File: config.mk
export PLATFORM = ihp-sg13g2
export DESIGN_NAME = uart_regs_fifo_flat
export DESIGN_NICKNAME = d
export VERILOG_FILES = /design/src/rtl/uart_regs_fifo_if.sv /design/src/rtl/uart_regs_fifo.sv /design/src/flat_wrapper.sv
export SDC_FILE = /design/constraint.sdc
export NUM_CORES = 1
export LEC_CHECK = 0
export ABC_AREA = 1
export BUFFER_PORTS_ARGS = -buffer_cell sg13g2_buf_2
export CORE_MARGIN = 22
export CORE_UTILIZATION = 32
export CTS_CLUSTER_DIAMETER = 80
export DETAILED_ROUTE_END_ITERATION = 8
export PLACE_DENSITY_LB_ADDON = 0.05
export SLEW_MARGIN = 10
export SYNTH_ARGS = -nofsm -noshare
export SYNTH_HDL_FRONTEND = slang
export SYNTH_SLANG_ARGS = --single-unit
File: constraint.sdc
create_clock -name clk_i -period 1.6 [get_ports clk_i]
set_input_delay 0.32 -clock clk_i [delete_from_list [all_inputs] [get_ports clk_i]]
set_output_delay 0.32 -clock clk_i [all_outputs]
set_load 0.1 [all_outputs]
File: src/rtl/uart_regs_fifo_if.sv
// Register bus between the APB slave decode and uart_regs_fifo.
// The master drives one-cycle read/write strobes with a byte address; the
// slave answers reads with registered data one cycle after the strobe.
interface uart_regs_fifo_if #(
   parameter int AW = 8,
   parameter int DW = 32
);
   logic [AW-1:0] addr_i;
   logic          write_en_i;
   logic [DW-1:0] write_data_i;
   logic          read_en_i;
   logic [DW-1:0] read_data_o;

   modport master (
      output addr_i,
      output write_en_i,
      output write_data_i,
      output read_en_i,
      input  read_data_o
   );

   modport slave (
      input  addr_i,
      input  write_en_i,
      input  write_data_i,
      input  read_en_i,
      output read_data_o
   );
endinterface

File: src/rtl/uart_regs_fifo.sv
// UART register block with TX/RX FIFOs, baud divisor, sticky error flags,
// FIFO level reporting and a registered level interrupt.
// Optional feature: define UART_REGS_LOOPBACK_EN to make CTRL[7] a loopback
// enable that routes every TX FIFO pop straight into the RX FIFO.
//
// TX handshake: tx_valid_o is derived only from registered state and never
// looks at tx_ready_i; a byte leaves the TX FIFO on every clk_i edge where
// tx_valid_o && tx_ready_i. tx_ready_i may depend on tx_valid_o. The engine
// must tolerate tx_valid_o dropping without a transfer (flush or reset).
module uart_regs_fifo #(
   parameter int DW       = 32,
   parameter int AW       = 8,
   parameter int TX_DEPTH = 8,
   parameter int RX_DEPTH = 8,
   parameter int DIV_W    = 16,
   parameter int DIV_RST  = 868
) (
   input  logic             clk_i,
   input  logic             reset_i,
   uart_regs_fifo_if.slave  bus,
   output logic             tx_enable_o,
   output logic             rx_enable_o,
   output logic [DIV_W-1:0] baud_div_o,
   output logic [7:0]       tx_data_o,
   output logic             tx_valid_o,
   input  logic             tx_ready_i,
   input  logic             tx_busy_i,
   input  logic [7:0]       rx_data_i,
   input  logic             rx_valid_i,
   input  logic             rx_frame_err_i,
   output logic             irq_o
);

   localparam int TX_PW = $clog2(TX_DEPTH);
   localparam int TX_CW = TX_PW + 1;
   localparam int RX_PW = $clog2(RX_DEPTH);
   localparam int RX_CW = RX_PW + 1;

   localparam logic [AW-1:0] A_CTRL   = AW'(8'h00);
   localparam logic [AW-1:0] A_STATUS = AW'(8'h04);
   localparam logic [AW-1:0] A_TXD    = AW'(8'h08);
   localparam logic [AW-1:0] A_RXD    = AW'(8'h0C);
   localparam logic [AW-1:0] A_BAUD   = AW'(8'h10);
   localparam logic [AW-1:0] A_LEVEL  = AW'(8'h14);

   // ---------------------------------------------------------------------
   // Address decode
   // ---------------------------------------------------------------------
   logic wr_ctrl, wr_status, wr_txd, wr_baud, rd_rxd;
   logic tx_flush, rx_flush;

   assign wr_ctrl   = bus.write_en_i && (bus.addr_i == A_CTRL);
   assign wr_status = bus.write_en_i && (bus.addr_i == A_STATUS);
   assign wr_txd    = bus.write_en_i && (bus.addr_i == A_TXD);
   assign wr_baud   = bus.write_en_i && (bus.addr_i == A_BAUD);
   assign rd_rxd    = bus.read_en_i  && (bus.addr_i == A_RXD);

   // Flush bits are write-one pulses; they never get stored.
   assign tx_flush  = wr_ctrl && bus.write_data_i[5];
   assign rx_flush  = wr_ctrl && bus.write_data_i[6];

   // Only part of the write bus is consumed by the register map.
   logic unused_wdata;
   assign unused_wdata = ^bus.write_data_i;

   // ---------------------------------------------------------------------
   // Control and baud registers
   // ---------------------------------------------------------------------
   logic             tx_en_q, rx_en_q, tx_irq_en_q, rx_irq_en_q, err_irq_en_q;
   logic [DIV_W-1:0] baud_q;
   logic [7:0]       ctrl_rd;

   // CTRL enable bits update on a CTRL write.
   always_ff @(posedge clk_i) begin
      if (reset_i) begin
         tx_en_q      <= 1'b0;
         rx_en_q      <= 1'b0;
         tx_irq_en_q  <= 1'b0;
         rx_irq_en_q  <= 1'b0;
         err_irq_en_q <= 1'b0;
      end else if (wr_ctrl) begin
         tx_en_q      <= bus.write_data_i[0];
         rx_en_q      <= bus.write_data_i[1];
         tx_irq_en_q  <= bus.write_data_i[2];
         rx_irq_en_q  <= bus.write_data_i[3];
         err_irq_en_q <= bus.write_data_i[4];
      end
   end

   // Baud divisor register.
   always_ff @(posedge clk_i) begin
      if (reset_i) baud_q <= DIV_W'(DIV_RST);
      else if (wr_baud) baud_q <= bus.write_data_i[DIV_W-1:0];
   end

   assign tx_enable_o = tx_en_q;
   assign rx_enable_o = rx_en_q;
   assign baud_div_o  = baud_q;

   // ---------------------------------------------------------------------
   // FIFO state
   // ---------------------------------------------------------------------
   logic [7:0]       tx_mem [TX_DEPTH];
   logic [TX_PW-1:0] tx_wr_ptr, tx_rd_ptr;
   logic [TX_CW-1:0] tx_count;
   logic             tx_full, tx_empty, tx_push, tx_pop, tx_pop_req;
   logic [7:0]       tx_head;

   logic [7:0]       rx_mem [RX_DEPTH];
   logic [RX_PW-1:0] rx_wr_ptr, rx_rd_ptr;
   logic [RX_CW-1:0] rx_count;
   logic             rx_full, rx_empty, rx_push, rx_pop, rx_push_req;
   logic [7:0]       rx_head, rx_push_data;
   logic             frame_set;

   assign tx_full  = (tx_count == TX_CW'(TX_DEPTH));
   assign tx_empty = (tx_count == '0);
   assign rx_full  = (rx_count == RX_CW'(RX_DEPTH));
   assign rx_empty = (rx_count == '0);
   assign tx_head  = tx_mem[tx_rd_ptr];
   assign rx_head  = rx_mem[rx_rd_ptr];

   // Show-ahead head of the TX FIFO; held at zero while the FIFO is empty.
   assign tx_data_o = tx_empty ? 8'h00 : tx_head;

`ifdef UART_REGS_LOOPBACK_EN
   logic loopback_q;

   // Loopback enable lives in CTRL[7].
   always_ff @(posedge clk_i) begin
      if (reset_i) loopback_q <= 1'b0;
      else if (wr_ctrl) loopback_q <= bus.write_data_i[7];
   end

   // In loopback the engine is bypassed: pop whenever data is available.
   assign tx_valid_o   = tx_en_q & ~tx_empty & ~loopback_q;
   assign tx_pop_req   = loopback_q ? (tx_en_q & ~tx_empty) : (tx_valid_o & tx_ready_i);
   assign rx_push_req  = rx_en_q & (loopback_q ? tx_pop : rx_valid_i);
   assign rx_push_data = loopback_q ? tx_head : rx_data_i;
   assign frame_set    = ~loopback_q & rx_en_q & rx_valid_i & rx_frame_err_i;
   assign ctrl_rd      = {loopback_q, 2'b00, err_irq_en_q, rx_irq_en_q,
                          tx_irq_en_q, rx_en_q, tx_en_q};
`else
   assign tx_valid_o   = tx_en_q & ~tx_empty;
   assign tx_pop_req   = tx_valid_o & tx_ready_i;
   assign rx_push_req  = rx_en_q & rx_valid_i;
   assign rx_push_data = rx_data_i;
   assign frame_set    = rx_en_q & rx_valid_i & rx_frame_err_i;
   assign ctrl_rd      = {3'b000, err_irq_en_q, rx_irq_en_q,
                          tx_irq_en_q, rx_en_q, tx_en_q};
`endif

   // Flush wins over push/pop; a same-cycle pop frees a slot in a full FIFO.
   assign tx_pop  = tx_pop_req & ~tx_flush;
   assign tx_push = wr_txd & ~tx_flush & (~tx_full | tx_pop);
   assign rx_pop  = rd_rxd & ~rx_empty & ~rx_flush;
   assign rx_push = rx_push_req & ~rx_flush & (~rx_full | rx_pop);

   // TX FIFO pointers and occupancy.
   always_ff @(posedge clk_i) begin
      if (reset_i || tx_flush) begin
         tx_wr_ptr <= '0;
         tx_rd_ptr <= '0;
         tx_count  <= '0;
      end else begin
         if (tx_push) tx_wr_ptr <= tx_wr_ptr + TX_PW'(1);
         if (tx_pop)  tx_rd_ptr <= tx_rd_ptr + TX_PW'(1);
         case ({tx_push, tx_pop})
            2'b10:   tx_count <= tx_count + TX_CW'(1);
            2'b01:   tx_count <= tx_count - TX_CW'(1);
            default: tx_count <= tx_count;
         endcase
      end
   end

   // TX FIFO storage; contents are meaningless while the FIFO is empty.
   always_ff @(posedge clk_i) begin
      if (tx_push) tx_mem[tx_wr_ptr] <= bus.write_data_i[7:0];
   end

   // RX FIFO pointers and occupancy.
   always_ff @(posedge clk_i) begin
      if (reset_i || rx_flush) begin
         rx_wr_ptr <= '0;
         rx_rd_ptr <= '0;
         rx_count  <= '0;
      end else begin
         if (rx_push) rx_wr_ptr <= rx_wr_ptr + RX_PW'(1);
         if (rx_pop)  rx_rd_ptr <= rx_rd_ptr + RX_PW'(1);
         case ({rx_push, rx_pop})
            2'b10:   rx_count <= rx_count + RX_CW'(1);
            2'b01:   rx_count <= rx_count - RX_CW'(1);
            default: rx_count <= rx_count;
         endcase
      end
   end

   // RX FIFO storage.
   always_ff @(posedge clk_i) begin
      if (rx_push) rx_mem[rx_wr_ptr] <= rx_push_data;
   end

   // ---------------------------------------------------------------------
   // Sticky error flags
   // ---------------------------------------------------------------------
   logic       tx_ovf_q, rx_orun_q, frame_err_q;
   logic       tx_ovf_set, rx_orun_set;
   logic [7:0] status;

   // A push is dropped only when the FIFO stays full through the edge.
   assign tx_ovf_set  = wr_txd & ~tx_flush & tx_full & ~tx_pop;
   assign rx_orun_set = rx_push_req & ~rx_flush & rx_full & ~rx_pop;

   // Stickies: a new event beats a same-cycle write-one-to-clear.
   always_ff @(posedge clk_i) begin
      if (reset_i) begin
         tx_ovf_q    <= 1'b0;
         rx_orun_q   <= 1'b0;
         frame_err_q <= 1'b0;
      end else begin
         rx_orun_q   <= rx_orun_set | (rx_orun_q   & ~(wr_status & bus.write_data_i[5]));
         frame_err_q <= frame_set   | (frame_err_q & ~(wr_status & bus.write_data_i[6]));
         tx_ovf_q    <= tx_ovf_set  | (tx_ovf_q    & ~(wr_status & bus.write_data_i[7]));
      end
   end

   assign status = {tx_ovf_q, frame_err_q, rx_orun_q, rx_empty, rx_full,
                    tx_empty, tx_full, tx_busy_i};

   // ---------------------------------------------------------------------
   // Read path and interrupt
   // ---------------------------------------------------------------------
   logic [DW-1:0] rd_mux;
   logic          irq_cond;

   // Read mux over pre-edge state, so a same-cycle write is not seen.
   always_comb begin
      rd_mux = '0;
      case (bus.addr_i)
         A_CTRL:   rd_mux[7:0] = ctrl_rd;
         A_STATUS: rd_mux[7:0] = status;
         A_RXD: begin
            rd_mux[8]   = ~rx_empty;
            rd_mux[7:0] = rx_empty ? 8'h00 : rx_head;
         end
         A_BAUD:   rd_mux[DIV_W-1:0] = baud_q;
         A_LEVEL: begin
            rd_mux[15:0]  = 16'(tx_count);
            rd_mux[31:16] = 16'(rx_count);
         end
         default:  rd_mux = '0;
      endcase
   end

   // Registered read data, held until the next read strobe.
   always_ff @(posedge clk_i) begin
      if (reset_i) bus.read_data_o <= '0;
      else if (bus.read_en_i) bus.read_data_o <= rd_mux;
   end

   assign irq_cond = (tx_irq_en_q & tx_empty) | (rx_irq_en_q & ~rx_empty) |
                     (err_irq_en_q & (|status[7:5]));

   // Interrupt is a registered copy of its condition, one cycle behind.
   always_ff @(posedge clk_i) begin
      if (reset_i) irq_o <= 1'b0;
      else irq_o <= irq_cond;
   end

endmodule

File: src/flat_wrapper.sv
// flat-port wrapper written by rule: the top's interface ports become plain ports
module uart_regs_fifo_flat 
#(
   parameter int DW       = 32,
   parameter int AW       = 8,
   parameter int TX_DEPTH = 8,
   parameter int RX_DEPTH = 8,
   parameter int DIV_W    = 16,
   parameter int DIV_RST  = 868
)
  (clk_i, reset_i, tx_enable_o, rx_enable_o, baud_div_o, tx_data_o, tx_valid_o, tx_ready_i, tx_busy_i, rx_data_i, rx_valid_i, rx_frame_err_i, irq_o, bus_addr_i, bus_write_en_i, bus_write_data_i, bus_read_en_i, bus_read_data_o);
  uart_regs_fifo_if #(.AW(AW), .DW(DW)) bus_i ();
  input  logic clk_i;
  input  logic reset_i;
  output logic tx_enable_o;
  output logic rx_enable_o;
  output logic [DIV_W-1:0] baud_div_o;
  output logic [7:0] tx_data_o;
  output logic tx_valid_o;
  input  logic tx_ready_i;
  input  logic tx_busy_i;
  input  logic [7:0] rx_data_i;
  input  logic rx_valid_i;
  input  logic rx_frame_err_i;
  output logic irq_o;
  input wire logic [$bits(bus_i.addr_i)-1:0] bus_addr_i;
  input wire logic [$bits(bus_i.write_en_i)-1:0] bus_write_en_i;
  input wire logic [$bits(bus_i.write_data_i)-1:0] bus_write_data_i;
  input wire logic [$bits(bus_i.read_en_i)-1:0] bus_read_en_i;
  output wire logic [$bits(bus_i.read_data_o)-1:0] bus_read_data_o;
  assign bus_i.addr_i = bus_addr_i;
  assign bus_i.write_en_i = bus_write_en_i;
  assign bus_i.write_data_i = bus_write_data_i;
  assign bus_i.read_en_i = bus_read_en_i;
  assign bus_read_data_o = bus_i.read_data_o;
  uart_regs_fifo #(.DW(DW), .AW(AW), .TX_DEPTH(TX_DEPTH), .RX_DEPTH(RX_DEPTH), .DIV_W(DIV_W), .DIV_RST(DIV_RST)) u_core (.clk_i(clk_i), .reset_i(reset_i), .bus(bus_i), .tx_enable_o(tx_enable_o), .rx_enable_o(rx_enable_o), .baud_div_o(baud_div_o), .tx_data_o(tx_data_o), .tx_valid_o(tx_valid_o), .tx_ready_i(tx_ready_i), .tx_busy_i(tx_busy_i), .rx_data_i(rx_data_i), .rx_valid_i(rx_valid_i), .rx_frame_err_i(rx_frame_err_i), .irq_o(irq_o));
endmodule
File: ihp-sg13g2_excerpts/config.mk
# Some lines of ihp-sg13g2/config.mk
# A value set with ?= is a default, which the design's own settings replace.
export DONT_USE_CELLS += \
sg13g2_lgcp_1 \
sg13g2_sighold \
sg13g2_slgcp_1 \
sg13g2_dfrbp_2
export MIN_ROUTING_LAYER    ?= Metal2
export MAX_ROUTING_LAYER    ?= Metal5
File: ihp-sg13g2_excerpts/tech.lef
# Some lines of ihp-sg13g2/lef/sg13g2_tech.lef
LAYER Metal2
  TYPE ROUTING ;
  DIRECTION VERTICAL ;
  PITCH 0.48 ;
  WIDTH 0.20 ;
END Metal2
LAYER Metal3
  TYPE ROUTING ;
  DIRECTION HORIZONTAL ;
  PITCH 0.42 ;
  WIDTH 0.20 ;
END Metal3
LAYER Metal4
  TYPE ROUTING ;
  DIRECTION VERTICAL ;
  PITCH 0.48 ;
  WIDTH 0.20 ;
END Metal4
LAYER Metal5
  TYPE ROUTING ;
  DIRECTION HORIZONTAL ;
  PITCH 0.42 ;
  WIDTH 0.20 ;
END Metal5
# Some lines of ihp-sg13g2/lef/sg13g2_stdcell.lef
SITE CoreSite
  CLASS CORE ;
  SIZE 0.48 BY 3.78 ;
END CoreSite
File: ihp-sg13g2_excerpts/setRC.tcl
# Some lines of ihp-sg13g2/setRC.tcl
# kohm/um and pF/um, for estimates until the routed wires are extracted.
set_layer_rc -layer Metal2 -resistance 2.53519E-03 -capacitance 1.69121E-04
set_layer_rc -layer Metal3 -resistance 1.54329E-03 -capacitance 1.82832E-04
set_layer_rc -layer Metal4 -resistance 6.31424E-04 -capacitance 1.66454E-04
set_layer_rc -layer Metal5 -resistance 6.84051E-04 -capacitance 8.57431E-05
set_wire_rc -signal -resistance 2.07259E-03 -capacitance 1.73072E-04
set_wire_rc -clock -resistance 2.48603E-03 -capacitance 1.44812E-04
File: ihp-sg13g2_excerpts/cells.lib
/* An excerpt, not the whole library; the values are those that the flow read. Cells: for some kinds
   of gate, the type with the most total area after synthesis. Some cells of the worst setup path
   after layout are included. Delay tables are given for some arcs of that path, cut to the rows and
   columns near its slews and loads. Where several tables fit an arc's edges, the slowest sets its
   delay; tables that set no delay on this path are left out. Further tables are examples, with
   their first few index points only. Other cells, attributes and tables are omitted. */
/* ihp-sg13g2/lib/sg13g2_stdcell_typ_1p20V_25C.lib */
library (sg13g2_stdcell_typ_1p20V_25C) {
  delay_model : table_lookup;
  capacitive_load_unit (1,pf);
  leakage_power_unit : "1pW";
  time_unit : "1ns";
  voltage_unit : "1V";
  input_threshold_pct_fall : 50;
  input_threshold_pct_rise : 50;
  nom_temperature : 25;
  nom_voltage : 1.2;
  output_threshold_pct_fall : 50;
  output_threshold_pct_rise : 50;
  slew_lower_threshold_pct_fall : 20;
  slew_lower_threshold_pct_rise : 20;
  slew_upper_threshold_pct_fall : 80;
  slew_upper_threshold_pct_rise : 80;
  operating_conditions (sg13g2_stdcell_typ_1p20V_25C) {
    process : 1;
    temperature : 25;
    voltage : 1.2;
  }
  lu_table_template (TIMING_DELAY_7x7ds1) {
    variable_1 : input_net_transition;
    variable_2 : total_output_net_capacitance;
  }
  power_lut_template (passive_POWER_7x1ds1) {
    variable_1 : input_transition_time;
  }
  cell (sg13g2_a21oi_1) {
    area : 9.072;
    cell_leakage_power : 114.477;
    pin (Y) {
      direction : "output";
      function : "!((A1*A2)+B1)";
      timing () {
        related_pin : "B1";
        timing_sense : negative_unate;
        timing_type : combinational;
        when : "(A1 * !A2)";
        cell_fall (TIMING_DELAY_7x7ds1) {
          index_1 ("0.0186, 0.0966");
          index_2 ("0.001, 0.0234, 0.039");
          values ( \
            "0.0222611, 0.0743531, 0.10908", \
            "0.0440485, 0.120523, 0.158282" \
          );
        }
      }
    }
    pin (A1) {
      direction : "input";
      capacitance : 0.00301392;
      rise_capacitance : 0.00298592;
      fall_capacitance : 0.00304192;
    }
    pin (A2) {
      direction : "input";
      capacitance : 0.00304949;
      rise_capacitance : 0.00309582;
      fall_capacitance : 0.00300316;
    }
    pin (B1) {
      direction : "input";
      capacitance : 0.00287829;
      rise_capacitance : 0.0029488;
      fall_capacitance : 0.00280779;
    }
  }
  cell (sg13g2_buf_2) {
    area : 9.072;
    pin (X) {
      direction : "output";
      function : "A";
      timing () {
        related_pin : "A";
        timing_sense : positive_unate;
        timing_type : combinational;
        cell_fall (TIMING_DELAY_7x7ds1) {
          index_1 ("0.0186, 0.0966");
          index_2 ("0.001, 0.0468, 0.078");
          values ( \
            "0.0610477, 0.122568, 0.157706", \
            "0.0973287, 0.160149, 0.195372" \
          );
        }
      }
    }
    pin (A) {
      direction : "input";
      capacitance : 0.00261926;
      rise_capacitance : 0.002663;
      fall_capacitance : 0.00257552;
    }
  }
  cell (sg13g2_dfrbpq_1) {
    area : 48.9888;
    cell_leakage_power : 510.516;
    pin (Q) {
      direction : "output";
      function : "IQ";
    }
    pin (CLK) {
      direction : "input";
      capacitance : 0.00276968;
      rise_capacitance : 0.00296935;
      fall_capacitance : 0.00253673;
      internal_power () {
        rise_power (passive_POWER_7x1ds1) {
          index_1 ("0.0186, 0.0966");
          values ( \
            "0.0110468, 0.0106605" \
          );
        }
      }
    }
    pin (D) {
      direction : "input";
      capacitance : 0.00141962;
      rise_capacitance : 0.00140953;
      fall_capacitance : 0.00142972;
    }
    pin (RESET_B) {
      direction : "input";
      capacitance : 0.00508666;
      rise_capacitance : 0.00509659;
      fall_capacitance : 0.00507838;
    }
    ff (IQ,IQN) {
      clear : "RESET_B'";
      clocked_on : "CLK";
      next_state : "D";
    }
  }
  cell (sg13g2_inv_4) {
    area : 10.8864;
    pin (Y) {
      direction : "output";
      function : "!(A)";
      timing () {
        related_pin : "A";
        timing_sense : negative_unate;
        timing_type : combinational;
        cell_fall (TIMING_DELAY_7x7ds1) {
          index_1 ("0.0186, 0.0966, 0.174");
          index_2 ("0.001, 0.0936");
          values ( \
            "0.0162646, 0.0721143", \
            "0.0319803, 0.117677", \
            "0.0399339, 0.151627" \
          );
        }
      }
    }
    pin (A) {
      direction : "input";
      capacitance : 0.0112211;
      rise_capacitance : 0.0114223;
      fall_capacitance : 0.0110198;
    }
  }
  cell (sg13g2_nand2_1) {
    area : 7.2576;
    cell_leakage_power : 81.2456;
    pin (Y) {
      direction : "output";
      function : "!(A*B)";
    }
    pin (A) {
      direction : "input";
      capacitance : 0.00288593;
      rise_capacitance : 0.00292764;
      fall_capacitance : 0.00284422;
    }
    pin (B) {
      direction : "input";
      capacitance : 0.00297812;
      rise_capacitance : 0.00309603;
      fall_capacitance : 0.0028602;
    }
  }
  cell (sg13g2_o21ai_1) {
    area : 9.072;
    cell_leakage_power : 126.64;
    pin (Y) {
      direction : "output";
      function : "!((A1+A2)*B1)";
      timing () {
        related_pin : "A1";
        timing_sense : negative_unate;
        timing_type : combinational;
        cell_rise (TIMING_DELAY_7x7ds1) {
          index_1 ("0.0186, 0.0966");
          index_2 ("0.001, 0.0234, 0.039");
          values ( \
            "0.0668415, 0.223627, 0.330984", \
            "0.0953483, 0.256032, 0.363672" \
          );
        }
      }
    }
    pin (A1) {
      direction : "input";
      capacitance : 0.00337155;
      rise_capacitance : 0.00346418;
      fall_capacitance : 0.00327892;
    }
    pin (A2) {
      direction : "input";
      capacitance : 0.0033406;
      rise_capacitance : 0.00352754;
      fall_capacitance : 0.00315366;
    }
    pin (B1) {
      direction : "input";
      capacitance : 0.00320963;
      rise_capacitance : 0.00329962;
      fall_capacitance : 0.00311964;
    }
  }
}
After elaboration in Yosys (flattened, before gate mapping)
Memory sizes are Yosys's and may differ from the RTL's. A register that Yosys moved wholly into a read port is not among the register bits.
Index checks and enable logic that the tools add are counted.
W data, S select, Z words.
- word-level logic and storage cells: 111
- bits in writable memories: 128
- output and inout bits: 60
- register bits: 77
- memories: 2
- input bits: 56
- bitwise operators: 42
- muxes and demuxes: 16
- eq/ne operators: 11
- reductions and logical operators: 15
- $add $sub $neg: 8
- memory list (memory ; words ; width ; rd ports ; clocked after Yosys merged registers in ; wr ports ; RTL line ; source):
    u_core.rx_mem ; 8 ; 8 ; 1 ; 1 ; 1 ; uart_regs_fifo.sv:109 ; logic [7:0] rx_mem [RX_DEPTH];
    u_core.tx_mem ; 8 ; 8 ; 1 ; 1 ; 1 ; uart_regs_fifo.sv:103 ; logic [7:0] tx_mem [TX_DEPTH];
- operators with widths (operator ; number):
    $pmux W8 S5 ; 1
    $and A1 B1 Y1 ; 24
    $eq A8 B4 Y1 const B ; 2
    $eq A8 B5 Y1 const B ; 2
    $mux W8 ; 2
    $pmux W4 S2 ; 2
    $add A3 B1 Y3 const B ; 4
    $mux W3 ; 4
    $not A1 Y1 ; 11
    $add A4 B1 Y4 const B ; 2
    $eq A4 B4 Y1 const B ; 2
    $eq A8 B3 Y1 const B ; 1
    $logic_not A4 Y1 ; 2
    $logic_not A8 Y1 ; 1
    $sub A4 B1 Y4 const B ; 2
    $logic_and A1 B1 Y1 ; 7
    $mux W7 ; 1
    $or A1 B1 Y1 ; 7
    $eq A2 B1 Y1 const B ; 2
    $eq A2 B2 Y1 const B ; 2
    $mux W1 ; 4
    $mux W4 ; 1
    $reduce_bool A2 Y1 ; 2
    $reduce_or A3 Y1 ; 1
    other kinds (2) ; 3

Depth between registers and ports, before layout
- word-level depth: 9
- mapped depth: 14

Worst setup path before layout
No wires, ideal clock.
- path type: reg2out
- start: reg (tool-made name)
- end: out tx_data_o[5]
- buffers on the path: 2
- cell stages (with the launch flop): 9
- slack: -0.083 ns
- data required time: 1.280 ns
- arrival time: 1.363 ns
- cells stage by stage: dfrbpq_1 -> buf_1 -> inv_1 -> buf_1 -> a21oi_1 -> o21ai_1 -> o21ai_1 -> o21ai_1 -> a21oi_1
- RTL lines (element ; RTL line ; source):
    end: declaration ; flat_wrapper.sv:18 ; output logic [7:0] tx_data_o;

The excerpt's cells in the synthesized netlist
- instances and area (cell type ; number ; total area (um^2)):
    dfrbpq_1 ; 199 ; 9748.8
    o21ai_1 ; 219 ; 1986.8
    nand2_1 ; 162 ; 1175.7
    a21oi_1 ; 114 ; 1034.2
    buf_2 ; 16 ; 145.2
    types not in the excerpt (27) ; 390 ; 3325.1
    total ; 1100 ; 17415.7

Cell delays on the worst setup path of the routed design
Loads are pin plus wire capacitance. Wire resistance can move a delay away from a plain table lookup.
- path type: reg2out
- launch clock arrival: 0.3743 ns
- arc by arc (cell type ; pins ; transitions ; input wire delay (ns) ; slew at the input (ns) ; fanout ; output load (pF) ; cell delay (ns)):
    dfrbpq_2 ; CLK -> Q ; rise -> rise ; 0.0000 ; 0.0271 ; 2 ; 0.0238 ; 0.2070
    inv_4 ; A -> Y ; rise -> fall ; 0.0003 ; 0.0599 ; 2 ; 0.0212 ; 0.0402
    buf_16 ; A -> X ; fall -> fall ; 0.0002 ; 0.0283 ; 6 ; 0.0621 ; 0.0778
    buf_16 ; A -> X ; fall -> fall ; 0.0030 ; 0.0274 ; 7 ; 0.0329 ; 0.0730
    o21ai_1 ; A2 -> Y ; fall -> rise ; 0.0001 ; 0.0222 ; 1 ; 0.0079 ; 0.1085
    o21ai_1 ; B1 -> Y ; rise -> fall ; 0.0001 ; 0.1102 ; 1 ; 0.0076 ; 0.0877
    o21ai_1 ; A1 -> Y ; fall -> rise ; 0.0001 ; 0.0680 ; 1 ; 0.0044 ; 0.1089
    a21oi_1 ; B1 -> Y ; rise -> fall ; 0.0000 ; 0.0855 ; 1 ; 0.0037 ; 0.0499
    buf_2 ; A -> X ; fall -> fall ; 0.0000 ; 0.0511 ; 1 ; 0.0257 ; 0.1091
    buf_16 ; A -> X ; fall -> fall ; 0.0007 ; 0.0517 ; 1 ; 0.1095 ; 0.0972
- arrival time: 1.3405 ns
- data required time: 1.2800 ns
- slack: -0.0605 ns

==> results.tsv <==
metric	value	unit
outcome	complete, but fails checks	
violations	fanout limit, setup timing	
syn_to_final_growth	32.7	%
min_period	1660	ps
core_area	53700	sq um
critPathMaxFanout	7	
yosys_register_bits	199	
tap_cells	0	
holdCritStartpoint	bus_write_data_i[11]	
vias_per_cell	5.25	
cellLeakagePower	2020	nW
ant_nets	0	
layout-drive-gt1-share	16.4	%
cts_tree	built	
start_kind	register	
clock.fmax	602	MHz
post_drt_wl_per_cell	24.5	microns
synth_area	17400	sq um
drc_errors	0	
rsz0062_at_grt	true	
dp_hpwl	29600	microns
hp-class	in2reg	
gp_congestion	0.495	
first_pass_iters	6	
track_usage	6.65	%
grt_pass1_wl	58500	microns
setup_ws	-60.5	ps
hold_ws	101	ps
multiInputGateArea	6480	sq um
cp.required	1280	ps
critPathArrivalTime	1340	ps
clockRootBuffer	buf_8	
first_iter_violations	236	
ys.warnings.count	1	
ir_worst_vdd	0.0104	V
fin_tns_setup	-273	ps
htree_levels	5	
cts.clk_slew.worst_paths	30	ps
cts_buffers	49	
fin_nets	1623	
hold_viol	0	
vias	8249	
synth_cells	1100	
syn_avg_cell_area	15.8	sq um
die_h	277	microns
cts.sinks	199	
critical_path_class	reg2out	
initial_core_util	32.4	%
yosysSeqAreaShare	56.0	%
overflow	0	
pwr_density_cell	509	nW/um^2
pin_count	116	
grt_pass1_vias	8642	
grt_max_degree	17	
fin_crit_sh	104	%
num-fill-cells	3366	
max_slew.worst_pin.slew	311	ps
slew_violations	0	
worstSetupEndpointType	output port	
ctsLongestPathBuffers	3	
maxCapViolCount	0	
portBuffers	87	
pre_cts_slack	-172	ps
finalClockSkew	6.87	ps
final-seq-area	9760	sq um
finalSetupViolCount	8	
rows	61	
antenna_found_initial	0	
relSlewSlack	87.6	%
ys_types	32	
worstSkewPairLatency	380	ps
wirelength	38500	microns
die_x	277	microns
antennaDiodeCount	0	
crit-reg2reg-launch	u_core.rx_count[3]$_SDFFE_PP0P_	
die_area	76900	sq um
drv_fanout	1	
## placed cells by master (no fill, tap or decap), types with 2 or more instances in the layout
cell type  instances
mux2_1             8
nor3_1            10
buf_8             57
a221oi_1           4
nor2_2             8
nor2_1            43
nor2b_1           10
xnor2_1            3
nand2b_1          41
tielo             12
buf_1            124
tiehi            199
nand3_1           59
o21ai_1          219
a21oi_2           14
nand3b_1           2
buf_2             98
buf_16            26
inv_4              3
a22oi_1           18
nand4_1            3
buf_4             29
dfrbpq_2           5
a21oi_1          101
inv_2              4
dfrbpq_1         194
nand2_2            9
inv_1             98
nor2b_2            2
nand2_1          162
## metal layers
layer	GRT usage, %	wire [microns]	up-vias
Metal5	0	0	-
Metal1	-	-	4559
Metal3	11.2	17600	43
Metal2	15.9	20700	3647
Metal4	0	204	0
## final timing paths
kind,cells after the start,end,slack [ps]
max,9,tx_data_o[7],-60
min reg2reg,2,u_core.rx_mem[6][2]$_DFFE_PP_,290
max reg2reg,13,u_core.rx_mem[6][5]$_DFFE_PP_,140
min,3,u_core.baud_div_o[11]$_SDFFE_PP0P_,100
## cell type report
cell class / count / area share, %
Clock buffer: 49 / 6.51
Clock inverter: 7 / 0.165
Inverter: 99 / 2.49
Multi-Input combinational cell: 722 / 28.0
Sequential cell: 199 / 42.2
Tie cell: 211 / 6.63
Timing Repair Buffer: 285 / 14.0
## cells in the mapped netlist
cell / n / share of area [%]
o21ai_1: 219 / 11
dfrbpq_1: 199 / 56
nand2_1: 162 / 6.8
a21oi_1: 114 / 5.9
inv_1: 98 / 3.1
nand3_1: 59 / 3.1
buf_1: 48 / 2.0
nor2_1: 43 / 1.8
nand2b_1: 41 / 2.1
a22oi_1: 18 / 1.1
buf_2: 16 / 0.83
buf_4: 12 / 1.0
nor3_1: 11 / 0.57
nor2b_1: 10 / 0.52
nand2_2: 9 / 0.56
mux2_1: 8 / 0.83
nor2_2: 8 / 0.50
a221oi_1: 4 / 0.33
nand4_1: 3 / 0.19
xnor2_1: 3 / 0.25
buf_8: 2 / 0.27
nand3b_1: 2 / 0.15
nor2b_2: 2 / 0.15
a21oi_2: 1 / 0.083
and3_1: 1 / 0.073
inv_2: 1 / 0.042
nand2b_2: 1 / 0.083
nor4_1: 1 / 0.063
or3_1: 1 / 0.073
tiehi: 1 / 0.042
tielo: 1 / 0.042
xor2_1: 1 / 0.083
## logic make-up after synthesis
group	after synthesis	synth area share, %
compound gates	356	18.9
xor+xnor	4	0.333
buf+inv	177	7.21
flops	199	56.0
mux	8	0.833
other cells	2	0.0833
simple gates	354	16.7
## worst max-delay path: stages (launching register included)
cell and delay (ps):
dfrbpq_2 210, inv_4 40, buf_16 80, buf_16 70, o21ai_1 110, o21ai_1 90, o21ai_1 110, a21oi_1 50
buf_2 110, buf_16 100
## repair_timing
item                                    CTS  global route
pin swaps                                 4            16
resized for setup                        30            30
hold buffers                              0             0
setup buffers                             4            14
endpoints found under the hold margin     0             0
endpoints found under the setup margin    9            77
## registers in the layout (all words and copies together) (netlist names), named ones only
register	cells
u_core.tx_count	4
u_core.tx_ovf_q	1
u_core.rx_wr_ptr	3
u_core.frame_err_q	1
u_core.tx_wr_ptr	3
u_core.tx_enable_o	1
u_core.irq_o	1
u_core.rx_rd_ptr	3
u_core.err_irq_en_q	1
u_core.bus.read_data_o	20
u_core.baud_div_o	16
u_core.tx_mem	64
u_core.tx_irq_en_q	1
u_core.rx_orun_q	1
u_core.tx_rd_ptr	3
u_core.rx_irq_en_q	1
u_core.rx_enable_o	1
u_core.rx_count	4
u_core.rx_mem	64
## power by group
group,internal (mW),switching [mW],total (mW)
Sequential,6.76,0.0117,6.77
Combinational,0.0785,0.310,0.389
Clock,2.99,1.61,4.60
Total,9.82,1.93,11.8
## per-stage QoR
step,util (%),power (mW),std cells,cell area (sq um)
floorplan,-,7.10,1309,18900
global placement,39.3,7.22,1498,21100
detailed placement,39.3,7.22,1498,21100
CTS,42.5,11.9,1558,22800
global route,43.1,12.1,1572,23100
finish,43.1,11.8,1572,23100
Note: power is estimated with default switching activity, not from simulation.
